===== src/rtl/minimal_dma_control_pkg.sv =====
// Shared definitions for the minimal DMA control/status register block:
// register offsets, bit positions, AXI response code and FSM encodings.
package minimal_dma_control_pkg;

  // Byte offsets of the four 32-bit registers
  localparam logic [3:0] OFFSET_CTRL   = 4'h0;
  localparam logic [3:0] OFFSET_ADDR   = 4'h4;
  localparam logic [3:0] OFFSET_LEN    = 4'h8;
  localparam logic [3:0] OFFSET_STATUS = 4'hC;

  // Word indices (address bits [3:2]) derived from the byte offsets
  localparam logic [1:0] IDX_CTRL   = OFFSET_CTRL[3:2];
  localparam logic [1:0] IDX_ADDR   = OFFSET_ADDR[3:2];
  localparam logic [1:0] IDX_LEN    = OFFSET_LEN[3:2];
  localparam logic [1:0] IDX_STATUS = OFFSET_STATUS[3:2];

  // CTRL bit positions
  localparam int CTRL_START_BIT  = 0;
  localparam int CTRL_IRQ_EN_BIT = 1;

  // STATUS bit positions
  localparam int STATUS_BUSY_BIT = 0;
  localparam int STATUS_DONE_BIT = 1;
  localparam int STATUS_ERR_BIT  = 2;

  // The only response this slave ever returns
  localparam logic [1:0] RESP_OKAY = 2'b00;

  typedef enum logic {
    WR_IDLE = 1'b0,
    WR_RESP = 1'b1
  } wr_state_e;

  typedef enum logic {
    RD_IDLE = 1'b0,
    RD_DATA = 1'b1
  } rd_state_e;

  // Merge new_val into old_val one byte lane at a time under strb
  function automatic logic [31:0] apply_wstrb(input logic [31:0] old_val,
                                              input logic [31:0] new_val,
                                              input logic [3:0]  strb);
    logic [31:0] merged;
    merged = old_val;
    for (int i = 0; i < 4; i++) begin
      if (strb[i]) merged[8*i +: 8] = new_val[8*i +: 8];
    end
    return merged;
  endfunction

endpackage


===== src/rtl/minimal_dma_control_wr_join.sv =====
// Write-side AXI4-Lite front end: captures AW and W beats independently,
// joins them into a single write_fire strobe and runs the B response FSM.
module minimal_dma_control_wr_join
  import minimal_dma_control_pkg::*;
#(
  parameter int ADDR_W = 4,
  parameter int DATA_W = 32
) (
  input  logic                  clk,
  input  logic                  rst,
  input  logic [ADDR_W-1:0]     awaddr,
  input  logic                  awvalid,
  output logic                  awready,
  input  logic [DATA_W-1:0]     wdata,
  input  logic [DATA_W/8-1:0]   wstrb,
  input  logic                  wvalid,
  output logic                  wready,
  output logic [1:0]            bresp,
  output logic                  bvalid,
  input  logic                  bready,
  output logic                  write_fire,
  output logic [ADDR_W-1:0]     write_addr,
  output logic [DATA_W-1:0]     write_data,
  output logic [DATA_W/8-1:0]   write_strb
);

  wr_state_e             wr_state_q, wr_state_d;
  logic                  aw_held_q, aw_held_d;
  logic                  w_held_q, w_held_d;
  logic [ADDR_W-1:0]     awaddr_q, awaddr_d;
  logic [DATA_W-1:0]     wdata_q, wdata_d;
  logic [DATA_W/8-1:0]   wstrb_q, wstrb_d;
  logic                  awready_q, awready_d;
  logic                  wready_q, wready_d;
  logic                  bvalid_q, bvalid_d;
  logic                  aw_hs, w_hs;

  assign awready = awready_q;
  assign wready  = wready_q;
  assign bvalid  = bvalid_q;
  assign bresp   = RESP_OKAY;

  // Join: a beat counts as present if it is held or handshaking right now,
  // so the second beat to arrive fires the write on its own handshake edge
  always_comb begin
    aw_hs      = awvalid && awready_q;
    w_hs       = wvalid && wready_q;
    write_fire = (wr_state_q == WR_IDLE) && (aw_held_q || aw_hs) && (w_held_q || w_hs);
    write_addr = aw_held_q ? awaddr_q : awaddr;
    write_data = w_held_q ? wdata_q : wdata;
    write_strb = w_held_q ? wstrb_q : wstrb;
  end

  // Next-state logic: capture beats in idle, respond, then reopen both channels
  always_comb begin
    wr_state_d = wr_state_q;
    aw_held_d  = aw_held_q;
    w_held_d   = w_held_q;
    awaddr_d   = awaddr_q;
    wdata_d    = wdata_q;
    wstrb_d    = wstrb_q;
    awready_d  = awready_q;
    wready_d   = wready_q;
    bvalid_d   = bvalid_q;
    case (wr_state_q)
      WR_IDLE: begin
        if (aw_hs) begin
          aw_held_d = 1'b1;
          awaddr_d  = awaddr;
          awready_d = 1'b0;
        end
        if (w_hs) begin
          w_held_d = 1'b1;
          wdata_d  = wdata;
          wstrb_d  = wstrb;
          wready_d = 1'b0;
        end
        if (write_fire) begin
          wr_state_d = WR_RESP;
          aw_held_d  = 1'b0;
          w_held_d   = 1'b0;
          awready_d  = 1'b0;
          wready_d   = 1'b0;
          bvalid_d   = 1'b1;
        end
      end
      WR_RESP: begin
        if (bready) begin
          wr_state_d = WR_IDLE;
          awready_d  = 1'b1;
          wready_d   = 1'b1;
          bvalid_d   = 1'b0;
        end
      end
      default: wr_state_d = WR_IDLE;
    endcase
  end

  // State and registered handshake outputs; reset drops any in-flight beat
  always_ff @(posedge clk or posedge rst) begin
    if (rst) begin
      wr_state_q <= WR_IDLE;
      aw_held_q  <= 1'b0;
      w_held_q   <= 1'b0;
      awaddr_q   <= '0;
      wdata_q    <= '0;
      wstrb_q    <= '0;
      awready_q  <= 1'b1;
      wready_q   <= 1'b1;
      bvalid_q   <= 1'b0;
    end else begin
      wr_state_q <= wr_state_d;
      aw_held_q  <= aw_held_d;
      w_held_q   <= w_held_d;
      awaddr_q   <= awaddr_d;
      wdata_q    <= wdata_d;
      wstrb_q    <= wstrb_d;
      awready_q  <= awready_d;
      wready_q   <= wready_d;
      bvalid_q   <= bvalid_d;
    end
  end

endmodule


===== src/rtl/minimal_dma_control_regs.sv =====
// AXI4-Lite control/status register file for the minimal DMA controller.
// Holds CTRL/ADDR/LEN/STATUS, issues dma_start pulses and folds DMA
// completion and start-while-busy errors into a sticky W1C status word.
module minimal_dma_control_regs
  import minimal_dma_control_pkg::*;
#(
  parameter int C_S_AXI_DATA_WIDTH = 32,
  parameter int C_S_AXI_ADDR_WIDTH = 4
) (
  input  logic                            S_AXI_ACLK,
  input  logic                            S_AXI_ARESET,
  input  logic [C_S_AXI_ADDR_WIDTH-1:0]   S_AXI_AWADDR,
  input  logic [2:0]                      S_AXI_AWPROT,
  input  logic                            S_AXI_AWVALID,
  output logic                            S_AXI_AWREADY,
  input  logic [C_S_AXI_DATA_WIDTH-1:0]   S_AXI_WDATA,
  input  logic [C_S_AXI_DATA_WIDTH/8-1:0] S_AXI_WSTRB,
  input  logic                            S_AXI_WVALID,
  output logic                            S_AXI_WREADY,
  output logic [1:0]                      S_AXI_BRESP,
  output logic                            S_AXI_BVALID,
  input  logic                            S_AXI_BREADY,
  input  logic [C_S_AXI_ADDR_WIDTH-1:0]   S_AXI_ARADDR,
  input  logic [2:0]                      S_AXI_ARPROT,
  input  logic                            S_AXI_ARVALID,
  output logic                            S_AXI_ARREADY,
  output logic [C_S_AXI_DATA_WIDTH-1:0]   S_AXI_RDATA,
  output logic [1:0]                      S_AXI_RRESP,
  output logic                            S_AXI_RVALID,
  input  logic                            S_AXI_RREADY,
  output logic                            dma_start,
  output logic [31:0]                     dma_addr,
  output logic [31:0]                     dma_len,
  input  logic                            dma_busy,
  input  logic                            dma_done
);

  logic                            write_fire;
  logic [C_S_AXI_ADDR_WIDTH-1:0]   wr_addr;
  logic [C_S_AXI_DATA_WIDTH-1:0]   wr_data;
  logic [C_S_AXI_DATA_WIDTH/8-1:0] wr_strb;

  logic        irq_en_q, irq_en_d;
  logic [31:0] addr_q, addr_d;
  logic [31:0] len_q, len_d;
  logic        done_q, done_d;
  logic        err_q, err_d;
  logic        dma_start_q, dma_start_d;
  logic        done_clr, err_clr, err_set;

  rd_state_e   rd_state_q, rd_state_d;
  logic        arready_q, arready_d;
  logic        rvalid_q, rvalid_d;
  logic [31:0] rdata_q, rdata_d;
  logic [31:0] read_word;

  logic        unused_bits;

  assign unused_bits = ^{S_AXI_AWPROT, S_AXI_ARPROT, S_AXI_ARADDR[1:0], wr_addr[1:0]};

  minimal_dma_control_wr_join #(
    .ADDR_W (C_S_AXI_ADDR_WIDTH),
    .DATA_W (C_S_AXI_DATA_WIDTH)
  ) u_wr_join (
    .clk        (S_AXI_ACLK),
    .rst        (S_AXI_ARESET),
    .awaddr     (S_AXI_AWADDR),
    .awvalid    (S_AXI_AWVALID),
    .awready    (S_AXI_AWREADY),
    .wdata      (S_AXI_WDATA),
    .wstrb      (S_AXI_WSTRB),
    .wvalid     (S_AXI_WVALID),
    .wready     (S_AXI_WREADY),
    .bresp      (S_AXI_BRESP),
    .bvalid     (S_AXI_BVALID),
    .bready     (S_AXI_BREADY),
    .write_fire (write_fire),
    .write_addr (wr_addr),
    .write_data (wr_data),
    .write_strb (wr_strb)
  );

  assign dma_start     = dma_start_q;
  assign dma_addr      = addr_q;
  assign dma_len       = len_q;
  assign S_AXI_ARREADY = arready_q;
  assign S_AXI_RVALID  = rvalid_q;
  assign S_AXI_RDATA   = rdata_q;
  assign S_AXI_RRESP   = RESP_OKAY;

  // Register updates on write_fire; dma_done set takes priority over a W1C clear
  always_comb begin
    irq_en_d    = irq_en_q;
    addr_d      = addr_q;
    len_d       = len_q;
    dma_start_d = 1'b0;
    done_clr    = 1'b0;
    err_clr     = 1'b0;
    err_set     = 1'b0;
    if (write_fire) begin
      case (wr_addr[3:2])
        IDX_CTRL: begin
          if (wr_strb[0]) begin
            irq_en_d = wr_data[CTRL_IRQ_EN_BIT];
            if (wr_data[CTRL_START_BIT]) begin
              if (dma_busy) err_set = 1'b1;
              else          dma_start_d = 1'b1;
            end
          end
        end
        IDX_ADDR: addr_d = apply_wstrb(addr_q, wr_data, wr_strb);
        IDX_LEN:  len_d  = apply_wstrb(len_q, wr_data, wr_strb);
        IDX_STATUS: begin
          if (wr_strb[0]) begin
            done_clr = wr_data[STATUS_DONE_BIT];
            err_clr  = wr_data[STATUS_ERR_BIT];
          end
        end
        default: ;
      endcase
    end
    done_d = (done_q && !done_clr) || dma_done;
    err_d  = (err_q && !err_clr) || err_set;
  end

  // Read mux from the current (pre-write) register values and live busy
  always_comb begin
    read_word = '0;
    case (S_AXI_ARADDR[3:2])
      IDX_CTRL:   read_word[CTRL_IRQ_EN_BIT] = irq_en_q;
      IDX_ADDR:   read_word = addr_q;
      IDX_LEN:    read_word = len_q;
      IDX_STATUS: begin
        read_word[STATUS_BUSY_BIT] = dma_busy;
        read_word[STATUS_DONE_BIT] = done_q;
        read_word[STATUS_ERR_BIT]  = err_q;
      end
      default: read_word = '0;
    endcase
  end

  // Read FSM: accept one AR, present latched data until RREADY
  always_comb begin
    rd_state_d = rd_state_q;
    arready_d  = arready_q;
    rvalid_d   = rvalid_q;
    rdata_d    = rdata_q;
    case (rd_state_q)
      RD_IDLE: begin
        if (S_AXI_ARVALID && arready_q) begin
          rd_state_d = RD_DATA;
          arready_d  = 1'b0;
          rvalid_d   = 1'b1;
          rdata_d    = read_word;
        end
      end
      RD_DATA: begin
        if (S_AXI_RREADY) begin
          rd_state_d = RD_IDLE;
          arready_d  = 1'b1;
          rvalid_d   = 1'b0;
        end
      end
      default: rd_state_d = RD_IDLE;
    endcase
  end

  // Register file, start pulse and read channel state
  always_ff @(posedge S_AXI_ACLK or posedge S_AXI_ARESET) begin
    if (S_AXI_ARESET) begin
      irq_en_q    <= 1'b0;
      addr_q      <= '0;
      len_q       <= '0;
      done_q      <= 1'b0;
      err_q       <= 1'b0;
      dma_start_q <= 1'b0;
      rd_state_q  <= RD_IDLE;
      arready_q   <= 1'b1;
      rvalid_q    <= 1'b0;
      rdata_q     <= '0;
    end else begin
      irq_en_q    <= irq_en_d;
      addr_q      <= addr_d;
      len_q       <= len_d;
      done_q      <= done_d;
      err_q       <= err_d;
      dma_start_q <= dma_start_d;
      rd_state_q  <= rd_state_d;
      arready_q   <= arready_d;
      rvalid_q    <= rvalid_d;
      rdata_q     <= rdata_d;
    end
  end

endmodule

===== config.mk =====
export PLATFORM = ihp-sg13g2
export DESIGN_NAME = minimal_dma_control_regs
export DESIGN_NICKNAME = d
export VERILOG_FILES = /design/src/rtl/minimal_dma_control_pkg.sv /design/src/rtl/minimal_dma_control_wr_join.sv /design/src/rtl/minimal_dma_control_regs.sv
export SDC_FILE = /design/constraint.sdc
export NUM_CORES = 1
export LEC_CHECK = 0
export BUFFER_PORTS_ARGS = -buffer_cell sg13g2_buf_2
export CAP_MARGIN = 30
export CORE_ASPECT_RATIO = 0.5
export CORE_MARGIN = 25
export CORE_UTILIZATION = 54
export DETAILED_ROUTE_END_ITERATION = 10
export PLACE_DENSITY = 0.82
export SLEW_MARGIN = 20
export SYNTH_ARGS = -nofsm -noshare
export SYNTH_HDL_FRONTEND = slang
export SYNTH_SLANG_ARGS = --single-unit

===== constraint.sdc =====
create_clock -name S_AXI_ACLK -period 4.8 [get_ports S_AXI_ACLK]
set_input_delay 0.96 -clock S_AXI_ACLK [delete_from_list [all_inputs] [get_ports S_AXI_ACLK]]
set_output_delay 0.96 -clock S_AXI_ACLK [all_outputs]
set_load 0.03 [all_outputs]

==> results of run 1 <==
[sequential cells by signal, summed over array words and instances (netlist names), 2 cells and up]
name,flops
S_AXI_RDATA,32
dma_addr,32
dma_len,32
u_wr_join.awaddr_q,2
u_wr_join.wdata_q,32
u_wr_join.wstrb_q,4
[placed cells by master, fill, tap and decap left out, types with 9 or more instances in the layout]
master / Yosys / final
buf_2: 18 / 150
a21oi_1: 33 / 33
buf_16: 0 / 16
inv_1: 10 / 23
mux2_1: 138 / 138
buf_1: 11 / 57
dfrbpq_1: 147 / 147
nand2_1: 11 / 11
buf_8: 2 / 33
nand3_1: 10 / 10
a22oi_1: 36 / 36
nand2b_1: 9 / 9
nor2_1: 38 / 38
[area by class of cell]
| cell class | instances | area, sq um |
|---|---|---|
| Fill cell | 882 | 6560 |
| Timing Repair Buffer | 207 | 1770 |
| Tie cell | 4 | 29.0 |
| Clock inverter | 13 | 70.8 |
| Inverter | 10 | 54.4 |
| Clock buffer | 49 | 1500 |
| Sequential cell | 147 | 7200 |
| Multi-Input combinational cell | 300 | 4020 |
[metal layers]
layer	vias up	global-route usage [%]	share of wire, %
Metal5	-	0	0
Metal4	0	0.241	2.2
Metal1	2352	-	-
Metal3	77	11.3	38
Metal2	2137	22.1	59
[power breakdown]
part / switching, mW / internal, mW / total, mW
combinational: 0.816 / 0.643 / 1.46
clock: 0.429 / 0.995 / 1.42
sequential: 0.254 / 2.46 / 2.71
[worst paths after layout]
check,startpoint,cells after the start,slack [ps],to
max,S_AXI_WVALID,7,2630,u_wr_join.wdata_q[18]
min,u_wr_join.bvalid,2,290,u_wr_join.bvalid
max reg2reg,u_wr_join.w_held_q,6,2930,dma_len[21]
min reg2reg,u_wr_join.bvalid,2,290,u_wr_join.bvalid
max in group asynchronous,S_AXI_ARESET,8,2780,irq_en_q
min in group asynchronous,S_AXI_ARESET,3,1030,dma_addr[17]
[worst register-to-register path, stage by stage, from the launching register on]
cell and delay (ps):
dfrbpq_1 270, buf_1 230, buf_1 250, nand2_1 100
a22oi_1 120, nand3_1 530, mux2_1 250
[through the flow]
| stage | std cells | hold slack [ps] | area, sq um | worst slack, ps |
|---|---|---|---|---|
| after floorplan | 502 | 277 | 11700 | 1130 |
| after global placement | 668 | 277 | 13100 | 2280 |
| final | 730 | 287 | 14700 | 2630 |
| after detailed placement | 668 | 291 | 13100 | 2280 |
| after CTS | 730 | 294 | 14700 | 2640 |
| after global routing | 730 | 302 | 14700 | 2530 |
[cell families (layout without fill, tap and decap cells)]
| family | Yosys count | after routing | share of synthesized area [%] |
|---|---|---|---|
| AOI/OAI and AO/OA | 79 | 79 | 6.83 |
| buffers and inverters | 51 | 279 | 4.18 |
| DFF | 147 | 147 | 61.5 |
| other | 1 | 4 | 0.0619 |
| and+or+nand+nor | 82 | 82 | 5.78 |
| muxes | 139 | 139 | 21.7 |
==> results.cfg, run 1 <==
[status]
status = complete, but fails checks
violations = fanout limit

[floorplan]
die_h_microns = 154
initial_core_util_pct = 55.2
core-area_sq_um = 21200
num_rows = 27
nWellTaps = 0
top_level_ports = 165
die_area_sq_um = 39800
die_x_microns = 258

[synthesis]
synth_seq_cells = 147
synth_cells = 499
synth_flop_cell = dfrbpq_1
synth_top_cell_by_area = dfrbpq_1
synth.most_common_cell = dfrbpq_1
synth_area_leaders = dfrbpq_1, mux2_1, a22oi_1
synth_cell_type_count = 26
yosysSeqAreaShare_pct = 61.5
yosysTopAreaCellShare_pct = 61.5
avgSynthCellArea_sq_um = 23.5
yosysWarnings = 1
synth_common_cells = dfrbpq_1, mux2_1, nor2_1
syn_area_sq_um = 11700

[cells_and_area]
diodes = 0
drive_gt1_share_pct = 27.5
design.final.nets = 778
final_util_pct = 69.1
syn_to_final_growth_pct = 25.1

[clock_tree]
cts_max_level = 5
cts.sinks = 147
postCtsSetupRepairBufs = 0
ctsResizeCount = 0
insertion_delay_ps = 360
clockRootBuffer = buf_8
tritoncts = done
cts_buffers = 49
clkSlewWorstSetupHoldPaths_ps = 20
holdBufCountCts = 0
clockBufferDepth = 3

[timing]
slew_headroom_pct = 73.4
period_share_pct = 45.1
worst_pin_slew_ps = 668
drv_fanout = 1
setup_tns_ps = 0
maxSlewViolCount = 0
rsz0062_at_grt = no
setup_viol_count_final = 0
max_clock_freq_ghz = 0.462
skew_ps = 4.06
hold_viol = 0
period_minus_slack_ps = 2170

[route]
ant_nets = 0
first_pass_iters = 4
wl_metal3_microns = 9330
drt_iter0_markers = 236
routed-via-count = 4566
avgRoutedWirePerCell_microns = 33.3
drcViolationCount = 0
wl_metal2_microns = 14500
metal4_length_microns = 527
wirelength_microns = 24300
viasPerCell = 6.25

[worst_setup_path]
critPathSlowestCell = nor2_1
worstPathArrival_ps = 2400
cp-start-kind = primary input
path_class = primary input to flop
crit_buf_inv = 4
crit_top_cell = buf_1
required_ps = 5040
critPathMaxStageDelay_ps = 310
crit_path_end_kind = flop
path_max_fanout = 8
critPathTopFamily = buffers and inverters
worstPathCellList = buf_2 -> nand2b_1 -> nor2_1 -> buf_1 -> buf_1 -> buf_1 -> mux2_1

[run]
drv_cap = 0

[power]
finalPower_mw = 5.59
leakage_nw = 544
powerDensity_nw_per_um2 = 382
ir_drop_v = 0.00255

[global_routing]
track_usage_pct = 8.11
grt_pass1_vias = 4878
grt_pass1_wl_microns = 36700
grt_max_degree = 17
grt-ovfl-total = 0
antenna_found_initial = 0

[placement]
gp_congestion = 0.493
hpwlAfterDp_microns = 18500
numPortBuffers = 150

[worst_hold_path]
hold_class = flop to flop
No activity file was read; power rests on OpenSTA's default activity.
==> run 2: changes to the inputs <==
clock period = 2.13 ns   (was 4.8 ns; I/O delays follow)
==> run 2 against run 1 <==
Compared with the run above: the flow still finishes with violations (fanout limit); first-iteration DRC count grew 14%; sequential power grew 130%; wire length grew 3.2%; clock power grew 130%; sequential share of layout area shrank 0.27 points; critical path depth is the same; critical path type is now flop to flop; critical endpoint is now dma_len[7]; largest cell class unchanged; largest power group unchanged.
==> results.cfg, run 2 (synthesized netlist as in run 1, its figures left out) <==
[status]
status = complete, but fails checks
violations = fanout limit

[floorplan]
die_x_microns = 258
initial_core_util_pct = 55.2
core-area_sq_um = 21200
top_level_ports = 165
nWellTaps = 0
die_area_sq_um = 39800
num_rows = 27
die_h_microns = 154

[global_routing]
busiest_layer = Metal2
metal2_usage_pct = 23.2
grt_pass1_vias = 4781
use_metal4_pct = 0
grt_max_degree = 17
antenna_found_initial = 0
track_usage_pct = 8.35
grt_pass1_wl_microns = 37300
grtUsagemetal3_pct = 11.5
grt-ovfl-total = 0

[clock_tree]
ctsResizeCount = 0
clockRootBuffer = buf_8
clockBufferDepth = 3
postCtsSetupRepairBufs = 0
cts.sinks = 147
insertion_delay_ps = 370
tritoncts = done
cts_buffers = 49
holdBufCountCts = 0
cts_max_level = 5
clkSlewWorstSetupHoldPaths_ps = 30

[timing]
slew_headroom_pct = 87.1
setup_viol_count_final = 0
setup_tns_ps = 0
period_share_pct = 73.5
rsz0062_at_grt = no
maxSlewViolCount = 0
worst_pin_slew_ps = 323
hold_viol = 0
max_clock_freq_ghz = 0.639
period_minus_slack_ps = 1570
skew_ps = 10.3
holdWs_ps = 207
fin_ws_ps = 564
drv_fanout = 1

[route]
wl_metal2_microns = 15000
wirelength_microns = 25100
drt_iter0_markers = 270
drcViolationCount = 0
wl_metal3_microns = 9370
metal4_length_microns = 729
ant_nets = 0
first_pass_iters = 4
viasPerCell = 6.30
avgRoutedWirePerCell_microns = 34.0
routed-via-count = 4657

[placement]
placed_cells = 677
place_worst_setup_slack_ps = 517
hpwlAfterDp_microns = 19100
gp_congestion = 0.498
numPortBuffers = 150
placed_area_sq_um = 13200

[worst_setup_path]
worstPathArrival_ps = 1810
required_ps = 2370
cp-start-kind = flop
crit_path_end_kind = flop
path_max_fanout = 8
path_class = flop to flop

[cells_and_area]
drive_gt1_share_pct = 28.0
diodes = 0
syn_to_final_growth_pct = 25.7
final_cell_mix = buf_2, dfrbpq_1, mux2_1
final_cell_area_sq_um = 14700
layout.cells.most_common = buf_2
design.final.nets = 787
fin_cells = 739

[run]
drv_cap = 0

[power]
leakage_nw = 538
ir_drop_v = 0.00587
powerDensity_nw_per_um2 = 858

[worst_hold_path]
hold_class = primary input to flop
==> run 2: report_power, final <==
group          total (mW)  internal [mW]  switching (mW)
logic                3.30           1.46            1.85
clock network        3.21           2.24           0.969
registers            6.12           5.54           0.586
total                12.6           9.24            3.40
==> run 2: cell type report <==
cell class / count / area, sq um
tie: 4 / 29.0
clock buffer: 49 / 1500
fill: 888 / 6480
inverter: 10 / 56.2
multi-input combinational: 300 / 4020
clock inverter: 13 / 70.8
sequential: 147 / 7200
timing repair buffer: 216 / 1850
==> run 2: worst paths after layout <==
kind,from,depth (start not counted),slack (ps),end
min in group asynchronous,S_AXI_ARESET,2,320,dma_len[22]
max in group asynchronous,S_AXI_ARESET,5,1150,u_wr_join.wdata_q[9]
worst min-delay path,dma_busy,2,210,dma_start
worst max-delay path,u_wr_join.w_held_q,7,560,dma_len[7]
worst max register to register,u_wr_join.w_held_q,7,560,dma_len[7]
worst min register to register,u_wr_join.bvalid,2,290,u_wr_join.bvalid
==> run 2: layer usage <==
metal | vias up | part of all wire [%]
Metal1 | 2359 | -
Metal2 | 2179 | 60
Metal3 | 119 | 37
Metal4 | 0 | 2.9
Metal5 | - | 0
==> run 2: metrics by stage <==
| stage | utilization, % | total power [mW] |
|---|---|---|
| 2_1_floorplan | - | 8.22 |
| 3_3_place_gp | 62.0 | 9.34 |
| 3_5_place_dp | 62.0 | 9.45 |
| 4_1_cts | 69.5 | 12.7 |
| 5_1_grt | 69.5 | 13.2 |
| 6_report | 69.5 | 12.6 |
==> run 2: critical path, stage by stage, from the launching register on <==
cell and delay [ps]:
dfrbpq_1 260, buf_1 180, buf_1 180, nand2_1 80
a22oi_1 210, nand3_1 120, buf_1 220, mux2_1 190
==> run 3: changes to the inputs <==
clock period = 1.5 ns   (was 2.13 ns; I/O delays follow)
==> run 3 against run 2 <==
Compared with the run above: the flow still finishes with violations (fanout limit); core utilization grew 0.60 points; cell count is 1.9% higher; design area is 0.86% higher; clock-buffer cell count unchanged; critical endpoint is now dma_len[6]; highest routed layer unchanged.
==> results.cfg, run 3 (synthesized netlist as in run 1, its figures left out) <==
[status]
status = complete, but fails checks
violations = fanout limit

[timing]
max_clock_freq_ghz = 0.793
maxSlewViolCount = 0
hold_viol = 0
setup_tns_ps = 0
period_share_pct = 84.1
worst_pin_slew_ps = 267
drv_fanout = 1
setup_viol_count_final = 0
rsz0062_at_grt = no
period_minus_slack_ps = 1260
slew_headroom_pct = 89.4
fin_ws_ps = 238
skew_ps = 7.38

[worst_setup_path]
crit_top_cell = buf_1
cp-start-kind = flop
required_ps = 1740
r2r_cells = 6
critPathSlowestCell = buf_1
critPathMaxStageDelay_ps = 230
path_depth = 6
path_class = flop to flop
path_max_fanout = 8
critPathTopFamily = buffers and inverters
worstPathArrival_ps = 1500
crit_buf_inv = 2
worstPathCellList = buf_1 -> nand2_1 -> a22oi_1 -> nand3_1 -> buf_1 -> mux2_1
rrSetupSlack_ps = 240
crit_path_end_kind = flop

[route]
drt_iter0_markers = 288
first_pass_iters = 4
avgRoutedWirePerCell_microns = 33.5
ant_nets = 0
wirelength_microns = 25200
wl_metal2_microns = 14900
drcViolationCount = 0
routed-via-count = 4674
metal4_length_microns = 651
wl_metal3_microns = 9660
viasPerCell = 6.21

[global_routing]
grt_pass1_vias = 4949
grt-ovfl-total = 0
antenna_found_initial = 0
grt_pass1_wl_microns = 37400
grt_max_degree = 17
track_usage_pct = 8.32

[clock_tree]
clockRootBuffer = buf_8
cts_max_level = 5
insertion_delay_ps = 370
clockBufferDepth = 3
ctsResizeCount = 0
clkSlewWorstSetupHoldPaths_ps = 20
cts_buffers = 49
cts.sinks = 147
tritoncts = done
postCtsSetupRepairBufs = 0
holdBufCountCts = 0

[floorplan]
top_level_ports = 165
nWellTaps = 0
die_h_microns = 154
die_area_sq_um = 39800
core-area_sq_um = 21200
num_rows = 27
die_x_microns = 258
initial_core_util_pct = 55.2

[cells_and_area]
syn_to_final_growth_pct = 26.8
fillCellCount = 875
design.final.nets = 801
drive_gt1_share_pct = 29.1
layout.cells.most_common = buf_2
diodes = 0
final_cell_mix = buf_2, dfrbpq_1, mux2_1

[placement]
place_worst_setup_slack_ps = 152
numPortBuffers = 150
gp_congestion = 0.503
hpwlAfterDp_microns = 19200

[power]
finalPower_mw = 18.0
powerDensity_nw_per_um2 = 1210
swShare_pct = 26.9
combinationalPowerShare_pct = 26.3
internal_power_mw = 13.1
ir_drop_v = 0.0128
leakage_nw = 533
seqPwrFrac_pct = 48.3
p_clk_share_pct = 25.4
switching_power_mw = 4.82

[run]
drv_cap = 0

[worst_hold_path]
holdPathStages = 2
hold_class = primary input to flop
## run 3: cell types whose count changed in the layout (fill, tap and decap cells not counted)
cell | before | now
inv_4 | 0 | 1
buf_1 | 61 | 63
buf_2 | 154 | 166
inv_2 | 1 | 0
## run 3: stage by stage
stage          hold slack, ps  cell area (sq um)  utilization [%]  cells
2_1_floorplan             277              11700                -    502
3_3_place_gp              276              13300             62.6    691
3_5_place_dp              285              13300             62.6    691
4_1_cts                  65.2              14900             70.1    753
5_1_grt                  57.8              14900             70.1    753
6_report                 81.8              14900             70.1    753
## run 3: layout make-up
type | instances | area [sq um] | area share (%)
clock buffer | 49 | 1500 | 10.1
timing repair buffer | 230 | 1980 | 13.3
inverter | 10 | 59.9 | 0.403
multi-input combinational | 300 | 4020 | 27.1
tie | 4 | 29.0 | 0.195
clock inverter | 13 | 70.8 | 0.476
sequential | 147 | 7200 | 48.4
## run 3: final timing paths
check	start	end
max in group asynchronous	S_AXI_ARESET	S_AXI_RDATA[5]
hold / removal	dma_busy	dma_start
min in group asynchronous	S_AXI_ARESET	S_AXI_ARREADY
setup reg to reg	u_wr_join.w_held_q	dma_len[6]
setup / recovery	u_wr_join.w_held_q	dma_len[6]
hold reg to reg	u_wr_join.bvalid	u_wr_join.bvalid
## run 3: per-layer routing
layer	global-route usage, %	part of all wire (%)
Metal2	22.8	59
Metal3	11.6	38
Metal4	0.0877	2.6
Metal5	0	0
## run 3: worst register-to-register path, stage delays in order (launching register included)
cell      delay [ps]
dfrbpq_1         210
buf_1            170
nand2_1           80
a22oi_1          150
nand3_1          120
buf_1            230
mux2_1           180
## run 3: power groups by stage
stage | combinational, mW | sequential, mW | clock [mW]
final | 4.72 | 8.68 | 4.56
after global routing | 5.05 | 8.85 | 4.76
after CTS | 4.78 | 8.68 | 4.58
after detailed placement | 4.73 | 8.70 | 0
after global placement | 4.62 | 8.64 | 0
after floorplan | 1.97 | 9.69 | 0
